## src/rtl/pl_led_pattern.sv

```systemverilog
// rtl/pl_led_pattern.sv - LED pattern generator with blink, run, bounce and PWM breathe modes
//
// Purpose: drives LED_NUM LEDs with one of four patterns. A step counter
// paces BLINK/RUN/BOUNCE. BREATHE uses a free-running PWM counter whose
// duty ramps up and down.
//
// Ports:
//   sys_clk    in   sole clock, rising edge
//   rst_n      in   asynchronous active-low reset
//   enable     in   1 = run, 0 = freeze counters, pattern and outputs
//   mode       in   00 BLINK, 01 RUN, 10 BOUNCE, 11 BREATHE
//   pl_led     out  LED drive (1 = on), registered
//   step_pulse out  one-cycle strobe on each step boundary, registered

module pl_led_pattern #(
  parameter int LED_NUM     = 4,
  parameter int STEP_CYCLES = 50_000_000,
  parameter int PWM_BITS    = 8,
  parameter int DUTY_DIV    = 98
) (
  input  logic               sys_clk,
  input  logic               rst_n,
  input  logic               enable,
  input  logic [1:0]         mode,
  output logic [LED_NUM-1:0] pl_led,
  output logic               step_pulse
);

  localparam logic [1:0] MODE_BLINK   = 2'b00;
  localparam logic [1:0] MODE_RUN     = 2'b01;
  localparam logic [1:0] MODE_BOUNCE  = 2'b10;
  localparam logic [1:0] MODE_BREATHE = 2'b11;

  localparam int SCW = $clog2(STEP_CYCLES);
  localparam int DCW = (DUTY_DIV > 1) ? $clog2(DUTY_DIV) : 1;
  localparam int PW  = (LED_NUM > 1) ? $clog2(LED_NUM) : 1;

  localparam logic [SCW-1:0]      STEP_LAST = SCW'(STEP_CYCLES - 1);
  localparam logic [DCW-1:0]      DIV_LAST  = DCW'(DUTY_DIV - 1);
  localparam logic [PW-1:0]       POS_LAST  = PW'(LED_NUM - 1);
  localparam logic [PWM_BITS-1:0] PWM_MAX   = {PWM_BITS{1'b1}};

  logic [1:0]          mode_q;
  // Cleared by reset: the stored mode is treated as equal to the live mode
  // until the first edge, so coming out of reset is never a mode change.
  logic                mode_vld;
  logic [SCW-1:0]      step_cnt, step_cnt_nx;
  logic [PWM_BITS-1:0] pwm_cnt, pwm_nx;
  logic [DCW-1:0]      div_cnt, div_nx;
  logic [PWM_BITS-1:0] duty, duty_nx;
  logic                duty_dn, duty_dn_nx;
  logic [PW-1:0]       pos, pos_nx;
  logic                dir_dn, dir_dn_nx;
  logic                lvl, lvl_nx;
  logic                pulse_nx;
  logic                reload;
  logic                led_upd;

  assign reload  = mode_vld && (mode != mode_q);
  // LEDs follow state on enabled edges, on reloads, and once right after
  // reset so RUN/BOUNCE show their initial LED even while disabled.
  assign led_upd = reload || enable || !mode_vld;

  function automatic logic [LED_NUM-1:0] led_view(
    input logic [1:0]          m,
    input logic                l,
    input logic [PW-1:0]       p,
    input logic [PWM_BITS-1:0] pc,
    input logic [PWM_BITS-1:0] d
  );
    logic [LED_NUM-1:0] v;
    v = '0;
    case (m)
      MODE_BLINK:              v = {LED_NUM{l}};
      MODE_RUN, MODE_BOUNCE:   v[p] = 1'b1;
      default:                 v = {LED_NUM{pc < d}};
    endcase
    return v;
  endfunction

  always_comb begin
    step_cnt_nx = step_cnt;
    pwm_nx      = pwm_cnt;
    div_nx      = div_cnt;
    duty_nx     = duty;
    duty_dn_nx  = duty_dn;
    pos_nx      = pos;
    dir_dn_nx   = dir_dn;
    lvl_nx      = lvl;
    pulse_nx    = 1'b0;

    if (reload) begin
      // Reload beats a coinciding step boundary: everything back to start.
      step_cnt_nx = '0;
      pwm_nx      = '0;
      div_nx      = '0;
      duty_nx     = '0;
      duty_dn_nx  = 1'b0;
      pos_nx      = '0;
      dir_dn_nx   = 1'b0;
      lvl_nx      = 1'b0;
    end else if (enable) begin
      if (step_cnt == STEP_LAST) begin
        step_cnt_nx = '0;
        pulse_nx    = 1'b1;
        case (mode)
          MODE_BLINK: lvl_nx = ~lvl;
          MODE_RUN:   pos_nx = (pos == POS_LAST) ? '0 : pos + 1'b1;
          MODE_BOUNCE: begin
            // Ends are shown for one step: the turn happens while leaving them.
            if (LED_NUM > 1) begin
              if (!dir_dn) begin
                if (pos == POS_LAST) begin
                  dir_dn_nx = 1'b1;
                  pos_nx    = pos - 1'b1;
                end else begin
                  pos_nx = pos + 1'b1;
                end
              end else begin
                if (pos == '0) begin
                  dir_dn_nx = 1'b0;
                  pos_nx    = pos + 1'b1;
                end else begin
                  pos_nx = pos - 1'b1;
                end
              end
            end
          end
          default: ;
        endcase
      end else begin
        step_cnt_nx = step_cnt + 1'b1;
      end

      pwm_nx = pwm_cnt + 1'b1;
      if (pwm_cnt == PWM_MAX) begin
        if (div_cnt == DIV_LAST) begin
          div_nx = '0;
          // Turn around at the ends so the duty never wraps.
          if (!duty_dn) begin
            if (duty == PWM_MAX) begin
              duty_dn_nx = 1'b1;
              duty_nx    = duty - 1'b1;
            end else begin
              duty_nx = duty + 1'b1;
            end
          end else begin
            if (duty == '0) begin
              duty_dn_nx = 1'b0;
              duty_nx    = duty + 1'b1;
            end else begin
              duty_nx = duty - 1'b1;
            end
          end
        end else begin
          div_nx = div_cnt + 1'b1;
        end
      end
    end
  end

  always_ff @(posedge sys_clk or negedge rst_n) begin
    if (!rst_n) begin
      mode_q     <= MODE_BLINK;
      mode_vld   <= 1'b0;
      step_cnt   <= '0;
      pwm_cnt    <= '0;
      div_cnt    <= '0;
      duty       <= '0;
      duty_dn    <= 1'b0;
      pos        <= '0;
      dir_dn     <= 1'b0;
      lvl        <= 1'b0;
      step_pulse <= 1'b0;
      pl_led     <= '0;
    end else begin
      mode_q     <= mode;
      mode_vld   <= 1'b1;
      step_cnt   <= step_cnt_nx;
      pwm_cnt    <= pwm_nx;
      div_cnt    <= div_nx;
      duty       <= duty_nx;
      duty_dn    <= duty_dn_nx;
      pos        <= pos_nx;
      dir_dn     <= dir_dn_nx;
      lvl        <= lvl_nx;
      step_pulse <= pulse_nx;
      if (led_upd) begin
        pl_led <= led_view(mode, lvl_nx, pos_nx, pwm_nx, duty_nx);
      end
    end
  end

endmodule

```

## config.mk

```make
export PLATFORM = ihp-sg13g2
export DESIGN_NAME = pl_led_pattern
export DESIGN_NICKNAME = d
export VERILOG_FILES = /design/src/rtl/pl_led_pattern.sv
export SDC_FILE = /design/constraint.sdc
export NUM_CORES = 1
export LEC_CHECK = 0
export BUFFER_PORTS_ARGS = -buffer_cell sg13g2_buf_2
export CELL_PAD_IN_SITES_DETAIL_PLACEMENT = 1
export CELL_PAD_IN_SITES_GLOBAL_PLACEMENT = 1
export CORE_ASPECT_RATIO = 0.9
export CORE_UTILIZATION = 47
export DETAILED_ROUTE_END_ITERATION = 12
export PLACE_DENSITY = 0.77
export SLEW_MARGIN = 20
export SYNTH_ARGS = -nofsm -noshare
export SYNTH_HDL_FRONTEND = slang
export SYNTH_SLANG_ARGS = --single-unit
```

## constraint.sdc

```tcl
create_clock -name sys_clk -period 2.25 [get_ports sys_clk]
set_input_delay 0.3375 -clock sys_clk [delete_from_list [all_inputs] [get_ports sys_clk]]
set_output_delay 0.3375 -clock sys_clk [all_outputs]
set_load 0.03 [all_outputs]
```

## ihp-sg13g2_excerpts/config.mk

```make
# From ihp-sg13g2/config.mk (excerpt)
# The design's config.mk overrides what is set with ?=.
export DONT_USE_CELLS += \
sg13g2_lgcp_1 \
sg13g2_sighold \
sg13g2_slgcp_1 \
sg13g2_dfrbp_2
export IO_PLACER_V ?= Metal2
export IO_PLACER_H ?= Metal3
export CORE_MARGIN ?= 17.5
export PLACE_DENSITY ?= 0.65
export MIN_ROUTING_LAYER    ?= Metal2
export MAX_ROUTING_LAYER    ?= Metal5
```

## ihp-sg13g2_excerpts/tech.lef

```lef
# From ihp-sg13g2/lef/sg13g2_tech.lef (excerpt)
LAYER Metal2
  TYPE ROUTING ;
  DIRECTION VERTICAL ;
  PITCH 0.48 ;
  WIDTH 0.20 ;
END Metal2
LAYER Metal3
  TYPE ROUTING ;
  DIRECTION HORIZONTAL ;
  PITCH 0.42 ;
  WIDTH 0.20 ;
END Metal3
LAYER Metal4
  TYPE ROUTING ;
  DIRECTION VERTICAL ;
  PITCH 0.48 ;
  WIDTH 0.20 ;
END Metal4
LAYER Metal5
  TYPE ROUTING ;
  DIRECTION HORIZONTAL ;
  PITCH 0.42 ;
  WIDTH 0.20 ;
END Metal5
# From ihp-sg13g2/lef/sg13g2_stdcell.lef (excerpt)
SITE CoreSite
  CLASS CORE ;
  SIZE 0.48 BY 3.78 ;
END CoreSite
```

## ihp-sg13g2_excerpts/setRC.tcl

```tcl
# From ihp-sg13g2/setRC.tcl (excerpt)
# Resistance in kohm and capacitance in pF, per um of wire. Final timing uses extracted values instead.
set_layer_rc -layer Metal2 -resistance 2.53519E-03 -capacitance 1.69121E-04
set_layer_rc -layer Metal3 -resistance 1.54329E-03 -capacitance 1.82832E-04
set_layer_rc -layer Metal4 -resistance 6.31424E-04 -capacitance 1.66454E-04
set_layer_rc -layer Metal5 -resistance 6.84051E-04 -capacitance 8.57431E-05
set_wire_rc -signal -resistance 2.07259E-03 -capacitance 1.73072E-04
set_wire_rc -clock -resistance 2.48603E-03 -capacitance 1.44812E-04
```

## ihp-sg13g2_excerpts/cells.lib

```liberty
/* An excerpt, not the whole library; the values are those that the flow read. It holds, for a
   selection of cell families, the type with the most total area after synthesis (run 1). It also
   covers part of the worst setup path after layout (run 1). Delay tables are given for some arcs of
   that path. Other cells, attributes and tables are omitted. */
/* ihp-sg13g2/lib/sg13g2_stdcell_typ_1p20V_25C.lib */
library (sg13g2_stdcell_typ_1p20V_25C) {
  delay_model : table_lookup;
  capacitive_load_unit (1,pf);
  leakage_power_unit : "1pW";
  time_unit : "1ns";
  voltage_unit : "1V";
  nom_temperature : 25;
  nom_voltage : 1.2;
  operating_conditions (sg13g2_stdcell_typ_1p20V_25C) {
    process : 1;
    temperature : 25;
    voltage : 1.2;
  }
  lu_table_template (TIMING_DELAY_7x7ds1) {
    variable_1 : input_net_transition;
    variable_2 : total_output_net_capacitance;
  }
  cell (sg13g2_a21oi_1) {
    area : 9.072;
    pin (Y) {
      direction : "output";
      function : "!((A1*A2)+B1)";
      timing () {
        related_pin : "A2";
        timing_sense : negative_unate;
        timing_type : combinational;
        cell_fall (TIMING_DELAY_7x7ds1) {
          index_1 ("0.0186, 0.0966, 0.174, 0.3294, 0.6408, 1.263, 2.5074");
          index_2 ("0.001, 0.0234, 0.039, 0.0648, 0.108, 0.18, 0.3");
          values ( \
            "0.0437264, 0.138243, 0.202253, 0.307777, 0.484323, 0.777835, 1.26719", \
            "0.0725252, 0.175583, 0.240124, 0.345771, 0.522307, 0.816419, 1.30523", \
            "0.0914559, 0.207923, 0.275062, 0.381905, 0.558629, 0.85247, 1.34211", \
            "0.117786, 0.261257, 0.336195, 0.449849, 0.629933, 0.924408, 1.41415", \
            "0.153592, 0.344823, 0.436272, 0.566693, 0.762833, 1.06775, 1.55973", \
            "0.200996, 0.46861, 0.587389, 0.752247, 0.983912, 1.32493, 1.84301", \
            "0.265774, 0.637842, 0.805929, 1.027, 1.32473, 1.73945, 2.33171" \
          );
        }
      }
    }
    pin (A1) {
      direction : "input";
      capacitance : 0.00301392;
      rise_capacitance : 0.00298592;
      fall_capacitance : 0.00304192;
    }
    pin (A2) {
      direction : "input";
      capacitance : 0.00304949;
      rise_capacitance : 0.00309582;
      fall_capacitance : 0.00300316;
    }
    pin (B1) {
      direction : "input";
      capacitance : 0.00287829;
      rise_capacitance : 0.0029488;
      fall_capacitance : 0.00280779;
    }
  }
  cell (sg13g2_dfrbpq_1) {
    area : 48.9888;
    cell_leakage_power : 510.516;
    pin (Q) {
      direction : "output";
      function : "IQ";
    }
    pin (CLK) {
      direction : "input";
      capacitance : 0.00276968;
      rise_capacitance : 0.00296935;
      fall_capacitance : 0.00253673;
    }
    pin (D) {
      direction : "input";
      capacitance : 0.00141962;
      rise_capacitance : 0.00140953;
      fall_capacitance : 0.00142972;
    }
    pin (RESET_B) {
      direction : "input";
      capacitance : 0.00508666;
      rise_capacitance : 0.00509659;
      fall_capacitance : 0.00507838;
    }
    ff (IQ,IQN) {
      clear : "RESET_B'";
      clocked_on : "CLK";
      next_state : "D";
    }
  }
  cell (sg13g2_nand2_1) {
    area : 7.2576;
    cell_leakage_power : 81.2456;
    pin (Y) {
      direction : "output";
      function : "!(A*B)";
    }
    pin (A) {
      direction : "input";
      capacitance : 0.00288593;
      rise_capacitance : 0.00292764;
      fall_capacitance : 0.00284422;
    }
    pin (B) {
      direction : "input";
      capacitance : 0.00297812;
      rise_capacitance : 0.00309603;
      fall_capacitance : 0.0028602;
    }
  }
  cell (sg13g2_nand4_1) {
    area : 10.8864;
    pin (Y) {
      direction : "output";
      function : "!(A*B*C*D)";
      timing () {
        related_pin : "D";
        timing_sense : negative_unate;
        timing_type : combinational;
        cell_fall (TIMING_DELAY_7x7ds1) {
          index_1 ("0.0186, 0.0966, 0.174, 0.3294, 0.6408, 1.263, 2.5074");
          index_2 ("0.001, 0.0234, 0.039, 0.0648, 0.108, 0.18, 0.3");
          values ( \
            "0.0829563, 0.26089, 0.383439, 0.585524, 0.924268, 1.4886, 2.429", \
            "0.108794, 0.289985, 0.412895, 0.615797, 0.954387, 1.51909, 2.45905", \
            "0.1265, 0.313436, 0.436884, 0.639755, 0.978807, 1.54337, 2.48389", \
            "0.15249, 0.354015, 0.480567, 0.684932, 1.02435, 1.58912, 2.53059", \
            "0.187634, 0.422377, 0.557601, 0.77073, 1.11463, 1.68012, 2.62139", \
            "0.228723, 0.531543, 0.685669, 0.918641, 1.28188, 1.86062, 2.80524", \
            "0.284925, 0.693449, 0.885356, 1.15815, 1.56272, 2.18255, 3.1595" \
          );
        }
      }
    }
    pin (A) {
      direction : "input";
      capacitance : 0.00287103;
      rise_capacitance : 0.00290247;
      fall_capacitance : 0.00283958;
    }
    pin (B) {
      direction : "input";
      capacitance : 0.00301034;
      rise_capacitance : 0.00310698;
      fall_capacitance : 0.00291369;
    }
    pin (C) {
      direction : "input";
      capacitance : 0.00302907;
      rise_capacitance : 0.00313842;
      fall_capacitance : 0.00291972;
    }
    pin (D) {
      direction : "input";
      capacitance : 0.00299934;
      rise_capacitance : 0.00312127;
      fall_capacitance : 0.00287742;
    }
  }
  cell (sg13g2_nor2_1) {
    area : 7.2576;
    cell_leakage_power : 82.9235;
    pin (Y) {
      direction : "output";
      function : "!(A+B)";
    }
    pin (A) {
      direction : "input";
      capacitance : 0.00304068;
      rise_capacitance : 0.00301218;
      fall_capacitance : 0.00306918;
    }
    pin (B) {
      direction : "input";
      capacitance : 0.00291906;
      rise_capacitance : 0.00299277;
      fall_capacitance : 0.00284534;
    }
  }
  cell (sg13g2_o21ai_1) {
    area : 9.072;
    pin (Y) {
      direction : "output";
      function : "!((A1+A2)*B1)";
      timing () {
        related_pin : "A1";
        timing_sense : negative_unate;
        timing_type : combinational;
        cell_rise (TIMING_DELAY_7x7ds1) {
          index_1 ("0.0186, 0.0966, 0.174, 0.3294, 0.6408, 1.263, 2.5074");
          index_2 ("0.001, 0.0234, 0.039, 0.0648, 0.108, 0.18, 0.3");
          values ( \
            "0.0668415, 0.223627, 0.330984, 0.508018, 0.804765, 1.29807, 2.12143", \
            "0.0953483, 0.256032, 0.363672, 0.540956, 0.837477, 1.33134, 2.15476", \
            "0.113884, 0.283765, 0.391799, 0.569293, 0.86581, 1.36012, 2.18272", \
            "0.14018, 0.334521, 0.447091, 0.626565, 0.923634, 1.41808, 2.24234", \
            "0.177062, 0.419033, 0.545726, 0.737104, 1.04045, 1.5361, 2.35958", \
            "0.230108, 0.545586, 0.69841, 0.92049, 1.25197, 1.76604, 2.59242", \
            "0.311662, 0.729801, 0.929623, 1.20332, 1.59581, 2.17108, 3.04503" \
          );
        }
      }
    }
    pin (A1) {
      direction : "input";
      capacitance : 0.00337155;
      rise_capacitance : 0.00346418;
      fall_capacitance : 0.00327892;
    }
    pin (A2) {
      direction : "input";
      capacitance : 0.0033406;
      rise_capacitance : 0.00352754;
      fall_capacitance : 0.00315366;
    }
    pin (B1) {
      direction : "input";
      capacitance : 0.00320963;
      rise_capacitance : 0.00329962;
      fall_capacitance : 0.00311964;
    }
  }
  cell (sg13g2_xor2_1) {
    area : 14.5152;
    cell_leakage_power : 184.817;
    pin (X) {
      direction : "output";
      function : "(A^B)";
    }
    pin (A) {
      direction : "input";
      capacitance : 0.00574527;
      rise_capacitance : 0.00581365;
      fall_capacitance : 0.00567688;
    }
    pin (B) {
      direction : "input";
      capacitance : 0.00513561;
      rise_capacitance : 0.00521677;
      fall_capacitance : 0.00505445;
    }
  }
}
```

Cells and area after synthesis (run 1), for the excerpt's cell types
Instances and area: dfrbpq_1 (number 62, area 3037.3 µm²); nor2_1 (number 68, area 493.5 µm²); xor2_1 (number 23, area 333.8 µm²); nand2_1 (number 42, area 304.8 µm²); a21oi_1 (number 20, area 181.4 µm²); o21ai_1 (number 19, area 172.4 µm²); nand4_1 (number 10, area 108.9 µm²); other types (26) (number 200, area 2162.5 µm²); total (number 444, area 6794.7 µm²).

Worst setup path after layout (run 1), arc by arc
Extracted parasitics: loads include the wires, and delays are computed at the effective capacitance, not at the whole load.

Path kind: reg2reg. Clock arrival at the launching flip-flop: 0.3223 ns.

Arc by arc: dfrbpq_1 (pins CLK->Q, transitions rise->fall, input wire delay 0.0000 ns, slew at the input 0.0293 ns, fanout 5, output load 0.0241 pF, arc delay 0.2156 ns, output arrival 0.5380 ns); nor4_2 (pins A->Y, transitions fall->rise, input wire delay 0.0004 ns, slew at the input 0.0799 ns, fanout 5, output load 0.0272 pF, arc delay 0.2888 ns, output arrival 0.8272 ns); nand4_1 (pins D->Y, transitions rise->fall, input wire delay 0.0004 ns, slew at the input 0.2796 ns, fanout 2, output load 0.0095 pF, arc delay 0.2185 ns, output arrival 1.0461 ns); o21ai_1 (pins A1->Y, transitions fall->rise, input wire delay 0.0000 ns, slew at the input 0.1485 ns, fanout 1, output load 0.0042 pF, arc delay 0.1313 ns, output arrival 1.1775 ns); or4_1 (pins C->X, transitions rise->rise, input wire delay 0.0001 ns, slew at the input 0.0873 ns, fanout 2, output load 0.0094 pF, arc delay 0.1233 ns, output arrival 1.3008 ns); a21oi_1 (pins A2->Y, transitions rise->fall, input wire delay 0.0001 ns, slew at the input 0.0505 ns, fanout 3, output load 0.0138 pF, arc delay 0.1116 ns, output arrival 1.4125 ns); a221oi_1 (pins A2->Y, transitions fall->rise, input wire delay 0.0002 ns, slew at the input 0.1022 ns, fanout 1, output load 0.0034 pF, arc delay 0.1723 ns, output arrival 1.5849 ns); nand3_1 (pins A->Y, transitions rise->fall, input wire delay 0.0000 ns, slew at the input 0.1142 ns, fanout 1, output load 0.0122 pF, arc delay 0.1490 ns, output arrival 1.7340 ns); a221oi_1 (pins A1->Y, transitions fall->rise, input wire delay 0.0002 ns, slew at the input 0.1308 ns, fanout 4, output load 0.0206 pF, arc delay 0.3225 ns, output arrival 2.0567 ns); a22oi_1 (pins B1->Y, transitions rise->fall, input wire delay 0.0003 ns, slew at the input 0.3122 ns, fanout 1, output load 0.0052 pF, arc delay 0.1274 ns, output arrival 2.1844 ns).

Arrival: 2.1844 ns. Required time: 2.4377 ns. Setup slack: 0.2533 ns.

==> key figures, run 1 <==
Status
  • Outcome: complete, but fails checks
  • Failing checks: max-fanout violations

Global route
  • Vias in the first global route: 3,231
  • Largest net degree at the start of global routing: 17
  • Total gr overflow: 0
  • Initial antenna violation count: 0
  • First-pass GRT wire length: 20.19 mm
  • GR Util All Layers: 7.224%

Worst setup path
  • Worst setup EP type: flop
  • CP startpoint kind: flop
  • CP max FO: 5
  • Critical Path RT: 2.44 ns
  • Worst R2R Setup Slack: 0.25 ns
  • CP startpoint: duty[0]
  • R2r startpoint: duty[0]
  • Worst Path Arrival: 2.18 ns
  • Kind of critical path: flop to flop
  • R2R Path End: pl_led[2]
  • Worst r2r path cells: 9

Floorplanning
  • Height of the die: 149.1 um
  • Die Footprint: 24,110 um2
  • Die X-Extent: 161.7 um
  • Top-level I/O count: 10
  • Tap cells: 0
  • Core Footprint: 13,840 um2
  • Initial Utilization: 49.10%
  • Std cell rows: 29

Detailed routing
  • DR pass1 iterations: 4
  • DR WL/cell: 25.41 um
  • DRT iter0 DRCs: 218
  • Detail Route Antenna Nets: 0
  • Vias post-DR: 3,100
  • Final WL: 12.05 mm
  • Via-to-Cell Ratio: 6.540
  • # DRC: 0

Placement
  • IO buf count: 9
  • Final GP Congestion: 0.4886
  • Dpl ws: 0.1656 ns
  • Placed wire-length estimate: 9.449 mm

Synthesis
  • Unique masters post-synth: 33
  • Synthesis warning total: 1
  • Synth Area per Inst: 15.30 um2
  • Cell Area, Synth: 6795 um2
  • Synthesized instance count: 444
  • Net Count, Synth: 449
  • Post-synthesis sequential area ratio: 44.70%
  • Synthesized flop and latch total: 62
  • Post-synth top flop: dfrbpq_1

Clock network
  • Post-CTS Setup Inserts: 0
  • CTS buffer count: 17
  • Clk sink count: 62
  • Clock Path Buffers: 2
  • H-tree levels: 4
  • CTS tree: built
  • Hold buffer count at CTS: 0
  • Reg clk slew, reported paths: 0.03 ns
  • Clk Latency, worst-skew pair: 0.33 ns
  • CTS Root Cell: buf_4
  • Post-CTS Resized: 0

Cells and area
  • # fillers: 958
  • ANT cells: 0
  • Commonest non-fill, non-tap cell in the layout: nor2_1
  • Area Growth Syn to Fin: 5.367%
  • Fin nets: 479
  • Share of cells above drive strength 1: 6.540%
  • Most frequent cells in the layout: 68 x nor2_1, 62 x dfrbpq_1, 42 x nand2_1

Power
  • Max rail drop VDD: 4.349 mV
  • Clock power frac: 33.8%
  • Reg power frac: 61.5%
  • Power per cell area: 350.0 nW/um2
  • Sw frac: 16.24%
  • Switching power total: 0.4068 mW
  • Leak: 398.9 nW
  • Combinational share of power: 4.7%
  • Internal: 2.098 mW

STA
  • Max frequency: 500.8 MHz
  • TNS Setup: 0 ns
  • Setup ws final: 0.2533 ns
  • Fin crit period: 1.997 ns
  • RSZ-0062 raised after global routing: no
  • Fin. max-slew vios: 0
  • Final hold violation count: 0
  • Final setup vio count: 0
  • Max-slew headroom: 83.85%
  • Max-fanout violation count: 1
  • Skew final: 0.004081 ns
  • Tightest Pin Transition: 0.4049 ns
  • Period utilization: 88.74%

Hold path
  • Hold depth: 1
  • HP Start: mode[1]
  • WHS Endpoint: mode_q[1]
  • Min-Delay Path Class: primary input to flop

Job
  • Max Cap Violations: 0
-- worst max-delay path, cell delays in order, from the launching register on --
cell and delay (ns):
dfrbpq_1 0.22, nor4_2 0.29, nand4_1 0.22, o21ai_1 0.13
or4_1 0.12, a21oi_1 0.11, a221oi_1 0.17, nand3_1 0.15
a221oi_1 0.32, a22oi_1 0.13
-- logic make-up after synthesis --
kind of cell,count (synthesis),synth area share (%)
AOI/OAI and AO/OA,59,9.049
xor gates and xnor gates,45,9.613
buffers and inverters,54,7.156
DFF,62,44.70
muxes,1,0.2670
other,1,0.1068
and+or+nand+nor,222,29.11
-- power groups by stage --
| stage | Combinational, mW | Clock, mW | Sequential (mW) |
|---|---|---|---|
| floorplan | 0.0810 | 0 | 1.56 |
| global route | 0.132 | 0.917 | 1.54 |
| finish | 0.117 | 0.846 | 1.54 |
| global placement | 0.114 | 0 | 1.56 |
| detailed placement | 0.118 | 0 | 1.56 |
| CTS | 0.118 | 0.866 | 1.54 |
-- metrics by stage --
| stage | instance area, um2 | utilization, % | power [mW] | std cells | hold slack [ns] |
|---|---|---|---|---|---|
| 4_1_cts | 7160 | 51.74 | 2.526 | 474 | 0.1429 |
| 3_3_place_gp | 6757 | 48.83 | 1.669 | 455 | 0.2879 |
| 2_1_floorplan | 6795 | - | 1.637 | 444 | 0.2971 |
| 5_1_grt | 7160 | 51.74 | 2.593 | 474 | 0.1367 |
| 3_5_place_dp | 6757 | 48.83 | 1.674 | 455 | 0.2946 |
| 6_report | 7160 | 51.74 | 2.506 | 474 | 0.1538 |
-- sequential cells by signal (all words and copies together) (netlist names) --
signal / count
step_cnt: 26
duty: 8
pwm_cnt: 8
div_cnt: 7
pl_led: 4
mode_q: 2
pos: 2
dir_dn: 1
duty_dn: 1
lvl: 1
mode_vld: 1
step_pulse: 1
-- synthesized netlist by cell type, types with 7 or more instances --
master,count,area [um2]
buf_1,17,123.4
nand4_1,10,108.9
and2_1,12,108.9
nand3_1,18,163.3
nor4_1,10,108.9
inv_1,23,125.2
nand2_1,42,304.8
a221oi_1,11,159.7
nor2_1,68,493.5
nor3_1,23,208.7
o21ai_1,19,172.4
xnor2_1,22,319.3
xor2_1,23,333.8
dfrbpq_1,62,3037
a22oi_1,7,75.94
a21oi_1,20,181.4
-- layout make-up --
class / instances / area, um2 / share of cell area [%]
Clock buffer: 17 / 391.9 / 5.474
Tie cell: 1 / 7.258 / 0.1014
Multi-Input combinational cell: 327 / 3264 / 45.59
Inverter: 23 / 125.2 / 1.749
Clock inverter: 2 / 10.89 / 0.1521
Sequential cell: 62 / 3037 / 42.42
Timing Repair Buffer: 42 / 323.0 / 4.511
-- layer usage --
metal | global-route usage, % | vias up | routed length [um]
Metal1 | - | 1621 | -
Metal4 | 0.03826 | 0 | 269
Metal2 | 18.00 | 1434 | 6214
Metal3 | 11.63 | 45 | 5561
Metal5 | 0 | - | 0
-- worst max path at each step --
| stage | to | slack, ns | cells after the start |
|---|---|---|---|
| after detailed placement | pl_led[1] | 0.17 | 10 |
| after CTS | pl_led[3] | 0.28 | 9 |
| after global placement | pl_led[1] | 0.23 | 11 |
| final | pl_led[2] | 0.25 | 9 |
| after global routing | pl_led[2] | 0.05 | 9 |
| after floorplan | pl_led[0] | 0.45 | 11 |
(Power assumes the default switching activity.)
==> inputs of run 2 (changes only) <==
==> config.mk (replaced) <==
export PLATFORM = ihp-sg13g2
export DESIGN_NAME = pl_led_pattern
export DESIGN_NICKNAME = d
export VERILOG_FILES = /design/src/rtl/pl_led_pattern.sv
export SDC_FILE = /design/constraint.sdc
export NUM_CORES = 1
export LEC_CHECK = 0
export BUFFER_PORTS_ARGS = -buffer_cell sg13g2_buf_2
export CORE_ASPECT_RATIO = 0.9
export CORE_UTILIZATION = 47
export DETAILED_ROUTE_END_ITERATION = 12
export PLACE_DENSITY = 0.63
export SYNTH_ARGS = -nofsm -noshare
export SYNTH_HDL_FRONTEND = slang
export SYNTH_SLANG_ARGS = --single-unit
==> key figures, run 2 (synthesis results as in run 1) <==
Status
  • Outcome: complete, but fails checks
  • Failing checks: max-fanout violations

Floorplanning
  • Initial Utilization: 49.10%
  • Die Footprint: 24,110 um2
  • Core Footprint: 13,840 um2
  • Height of the die: 149.1 um
  • Std cell rows: 29
  • Tap cells: 0
  • Top-level I/O count: 10
  • Die X-Extent: 161.7 um

STA
  • Period utilization: 87.14%
  • Max-slew headroom: 84.35%
  • TNS Setup: 0 ns
  • RSZ-0062 raised after global routing: no
  • Skew final: 0.004278 ns
  • Max-fanout violation count: 1
  • Fin crit period: 1.961 ns
  • Final setup vio count: 0
  • Tightest Pin Transition: 0.3925 ns
  • Final hold violation count: 0
  • Max frequency: 510.0 MHz
  • Fin. max-slew vios: 0

Clock network
  • Clk Latency, worst-skew pair: 0.33 ns
  • H-tree levels: 4
  • CTS Root Cell: buf_4
  • Reg clk slew, reported paths: 0.03 ns
  • Hold buffer count at CTS: 0
  • CTS buffer count: 17
  • Clk sink count: 62
  • Clock Path Buffers: 2
  • CTS tree: built

Global route
  • Vias in the first global route: 3,250
  • Largest net degree at the start of global routing: 17
  • Initial antenna violation count: 0
  • Total gr overflow: 0
  • GR Util All Layers: 6.972%
  • First-pass GRT wire length: 19.40 mm

Cells and area
  • Max FFs per register: 26
  • Share of cells above drive strength 1: 6.709%
  • Register bank with the most flops: step_cnt
  • Fin nets: 482
  • # fillers: 798
  • Area Growth Syn to Fin: 5.794%
  • Top flop regs: step_cnt (26), duty (8), pwm_cnt (8)
  • ANT cells: 0
  • Most frequent cells in the layout: 68 x nor2_1, 62 x dfrbpq_1, 42 x nand2_1
  • Commonest non-fill, non-tap cell in the layout: nor2_1
  • Core Util, Final: 51.95%

Worst setup path
  • CP max FO: 7
  • Worst setup EP type: flop
  • Worst Path Arrival: 2.15 ns
  • Critical Path RT: 2.44 ns
  • CP startpoint kind: flop
  • Kind of critical path: flop to flop

Placement
  • IO buf count: 9
  • Placed wire-length estimate: 8.851 mm
  • Final GP Congestion: 0.4985

Detailed routing
  • Via-to-Cell Ratio: 6.564
  • Metal4 routed WL: 343 um
  • DR pass1 iterations: 4
  • # DRC: 0
  • Wl on Metal2: 5.676 mm
  • Detail Route Antenna Nets: 0
  • Metal3 WL post-DR: 5.525 mm
  • DRT iter0 DRCs: 168
  • Vias post-DR: 3,131
  • Final WL: 11.55 mm
  • DR WL/cell: 24.21 um

Job
  • Max Cap Violations: 0

Power
  • Max rail drop VDD: 5.163 mV
  • Leak: 443.4 nW
  • Power per cell area: 349.0 nW/um2

Hold path
  • Min-Delay Path Class: primary input to flop
run 2: changes by cell type in the layout (fill, tap and decap cells not counted):
cell | previous run | this run
buf_1 | 32 | 34
buf_4 | 1 | 2
run 2: layer usage:
layer,global-route usage [%],share of wire (%),up-vias
Metal1,-,-,1625
Metal2,16.39,49,1426
Metal3,11.88,48,78
Metal4,0.1530,3.0,2
Metal5,0,0.043,-
run 2: path summary, 6_finish.rpt:
kind,from,to,slack (ns),cells after the start
min in group asynchronous,rst_n,pwm_cnt[6],0.37,2
worst max register to register,duty[2],pl_led[2],0.29,10
worst min-delay path,mode[1],mode_q[1],0.15,1
max in group asynchronous,rst_n,step_cnt[6],1.39,4
worst min register to register,pl_led[1],pl_led[1],0.29,2
worst max-delay path,duty[2],pl_led[2],0.29,10
run 2: final cells by class:
| class | instances | area [um2] | share of cell area (%) |
|---|---|---|---|
| Multi-Input combinational cell | 327 | 3264 | 45.41 |
| Tie cell | 1 | 7.258 | 0.1010 |
| Clock buffer | 17 | 391.9 | 5.452 |
| Timing Repair Buffer | 45 | 352.0 | 4.897 |
| Inverter | 23 | 125.2 | 1.742 |
| Clock inverter | 2 | 10.89 | 0.1514 |
| Sequential cell | 62 | 3037 | 42.25 |
run 2: repair_timing:
| item | 4_1_cts | 5_1_grt |
|---|---|---|
| setup buffers | 0 | 2 |
| setup endpoints to repair | 0 | 1 |
| gates resized for setup | 0 | 0 |
run 2: per-stage QoR:
step | hold slack, ns | setup WS, ns | cell area, um2 | power, mW | std cells
after floorplan | 0.2971 | 0.4454 | 6795 | 1.637 | 444
after global placement | 0.2872 | 0.2113 | 6764 | 1.670 | 456
after detailed placement | 0.2941 | 0.1589 | 6764 | 1.672 | 456
after CTS | 0.1454 | 0.2679 | 7167 | 2.524 | 475
after global routing | 0.1298 | 0.08744 | 7189 | 2.595 | 477
final | 0.1546 | 0.2892 | 7189 | 2.509 | 477
run 2: critical path: stages (launching register included):
cell      delay, ns
dfrbpq_1       0.27
buf_1          0.17
and4_1         0.24
nand3_1        0.10
o21ai_1        0.07
or4_1          0.13
a21oi_1        0.10
a221oi_1       0.19
nand3_1        0.13
a221oi_1       0.30
a22oi_1        0.11
run 2: power by group:
part	total (mW)	switching [mW]	internal (mW)
Combinational	0.115	0.0760	0.0385
Clock	0.852	0.315	0.537
Sequential	1.54	0.0192	1.52
Total	2.51	0.410	2.10
==> inputs of run 3 (changes only) <==
--- a/config.mk
+++ b/config.mk
@@ -10,6 +10,7 @@
 export CORE_UTILIZATION = 47
 export DETAILED_ROUTE_END_ITERATION = 12
 export PLACE_DENSITY = 0.63
+export REMOVE_ABC_BUFFERS = 1
 export SYNTH_ARGS = -nofsm -noshare
 export SYNTH_HDL_FRONTEND = slang
 export SYNTH_SLANG_ARGS = --single-unit
==> key figures, run 3 (synthesis results as in run 1) <==
Placement
  • IO buf count: 9
  • Placed wire-length estimate: 8.559 mm
  • Placed Area: 6748 um2
  • Final GP Congestion: 0.4614
  • Number of placed instances, taps included: 454
  • Dpl ws: 0.2441 ns

Worst setup path
  • Critical Path RT: 2.45 ns
  • CP startpoint: duty[1]
  • Worst Path Arrival: 2.21 ns
  • Worst R2R Setup Slack: 0.24 ns
  • Slowest stage delay, CP: 0.29 ns
  • Worst path cell trace: buf_1 > nand4_1 > nor3_1 > a21oi_1 > nor3_1 > o21ai_1 > nand4_1 > nor2b_1 > a221oi_1 > a22oi_1
  • R2r startpoint: duty[1]
  • Worst setup EP type: flop
  • Kind of critical path: flop to flop
  • CP max FO: 8
  • Worst r2r path cells: 10
  • Crit path to: pl_led[2]
  • CP max-delay cell: a221oi_1
  • CP startpoint kind: flop
  • R2R Path End: pl_led[2]

STA
  • Final hold violation count: 0
  • Skew final: 0.006212 ns
  • Max frequency: 497.7 MHz
  • Setup ws final: 0.2407 ns
  • Max-fanout violation count: 1
  • TNS Setup: 0 ns
  • WHS: 0.1488 ns
  • Fin crit period: 2.009 ns
  • Period utilization: 89.30%
  • Final setup vio count: 0
  • Tightest Pin Transition: 0.3790 ns
  • RSZ-0062 raised after global routing: no
  • Max-slew headroom: 84.89%
  • Fin. max-slew vios: 0

Floorplanning
  • Die Footprint: 24,110 um2
  • Std cell rows: 29
  • Top-level I/O count: 10
  • Height of the die: 149.1 um
  • Core Footprint: 13,840 um2
  • Initial Utilization: 49.10%
  • Die X-Extent: 161.7 um
  • Tap cells: 0

Clock network
  • Clk sink count: 62
  • CTS buffer count: 17
  • H-tree levels: 4
  • Post-CTS Setup Inserts: 0
  • CTS Root Cell: buf_4
  • Post-CTS Resized: 0
  • CTS tree: built
  • Reg clk slew, reported paths: 0.03 ns
  • Hold buffer count at CTS: 0
  • Clock Path Buffers: 2
  • Clk Latency, worst-skew pair: 0.33 ns

Power
  • Power per cell area: 349.2 nW/um2
  • Tot Pwr: 2.497 mW
  • Switching power total: 0.3974 mW
  • Reg power frac: 61.7%
  • Leak: 448.2 nW
  • Sw frac: 15.92%
  • Clock power frac: 33.8%
  • Internal: 2.099 mW
  • Combinational share of power: 4.6%
  • Max rail drop VDD: 6.909 mV

Global route
  • Largest net degree at the start of global routing: 17
  • Total gr overflow: 0
  • Grt peak-use layer: Metal2
  • Vias in the first global route: 3,234
  • GR Layer Usage Metal2: 17.29%
  • First-pass GRT wire length: 19.25 mm
  • Metal4 Track Usage GR: 0.05738%
  • GR Util All Layers: 6.844%
  • GR Layer Usage Metal3: 10.82%
  • Initial antenna violation count: 0

Cells and area
  • Share of cells above drive strength 1: 6.342%
  • Most frequent cells in the layout: 68 x nor2_1, 62 x dfrbpq_1, 42 x nand2_1
  • Area Growth Syn to Fin: 5.234%
  • # fillers: 797
  • ANT cells: 0
  • Top flop regs: step_cnt (26), duty (8), pwm_cnt (8)
  • Core Util, Final: 51.67%
  • Commonest non-fill, non-tap cell in the layout: nor2_1
  • Finished Layout Cells: 473
  • Finished Cell Area: 7151 um2
  • Fin nets: 478
  • Register bank with the most flops: step_cnt
  • Max FFs per register: 26

Detailed routing
  • DR WL/cell: 23.60 um
  • DR pass1 iterations: 4
  • Metal3 WL post-DR: 5.070 mm
  • Via-to-Cell Ratio: 6.628
  • Detail Route Antenna Nets: 0
  • Final WL: 11.17 mm
  • Metal4 routed WL: 462 um
  • Vias post-DR: 3,135
  • # DRC: 0
  • Wl on Metal2: 5.632 mm
  • DRT iter0 DRCs: 237

Hold path
  • Min-Delay Path Class: primary input to flop
  • HP Start: mode[1]

Status
  • Failing checks: max-fanout violations
  • Outcome: complete, but fails checks

Job
  • Max Cap Violations: 0
run 3: cell type report:
class                      instances  area (um2)  area share [%]
multi-input combinational        327        3264           45.65
sequential                        62        3037           42.48
clock buffer                      17       391.9           5.481
timing repair buffer              41       313.9           4.390
inverter                          23       125.2           1.751
clock inverter                     2       10.89          0.1522
tie                                1       7.258          0.1015
run 3: worst min path at each step:
stage / cells after the start / endpoint / slack, ns
after global routing: 1 / mode_q[1] / 0.11
after detailed placement: 2 / pl_led[3] / 0.29
after CTS: 1 / mode_q[1] / 0.13
after floorplan: 2 / step_cnt[25] / 0.30
after global placement: 2 / pl_led[1] / 0.29
final: 1 / mode_q[1] / 0.15
run 3: critical path, delay by kind of cell (launching register included):
| kind | cells | cell delay, ns |
|---|---|---|
| buffers and inverters | 1 | 0.20 |
| AO/OA/AOI/OAI | 4 | 0.63 |
| AND/OR/NAND/NOR | 5 | 0.82 |
| flip-flops | 1 | 0.23 |
run 3: layer usage:
layer | vias to the layer above | part of all wire [%]
Metal1 | 1616 | -
Metal2 | 1423 | 50
Metal3 | 96 | 45
Metal4 | 0 | 4.1
Metal5 | - | 0
run 3: power by group through the flow:
stage | clock [mW] | combinational (mW) | sequential [mW]
2_1_floorplan | 0 | 0.0538 | 1.56
3_3_place_gp | 0 | 0.114 | 1.55
3_5_place_dp | 0 | 0.115 | 1.55
4_1_cts | 0.855 | 0.115 | 1.54
5_1_grt | 0.906 | 0.128 | 1.54
6_report | 0.843 | 0.114 | 1.54
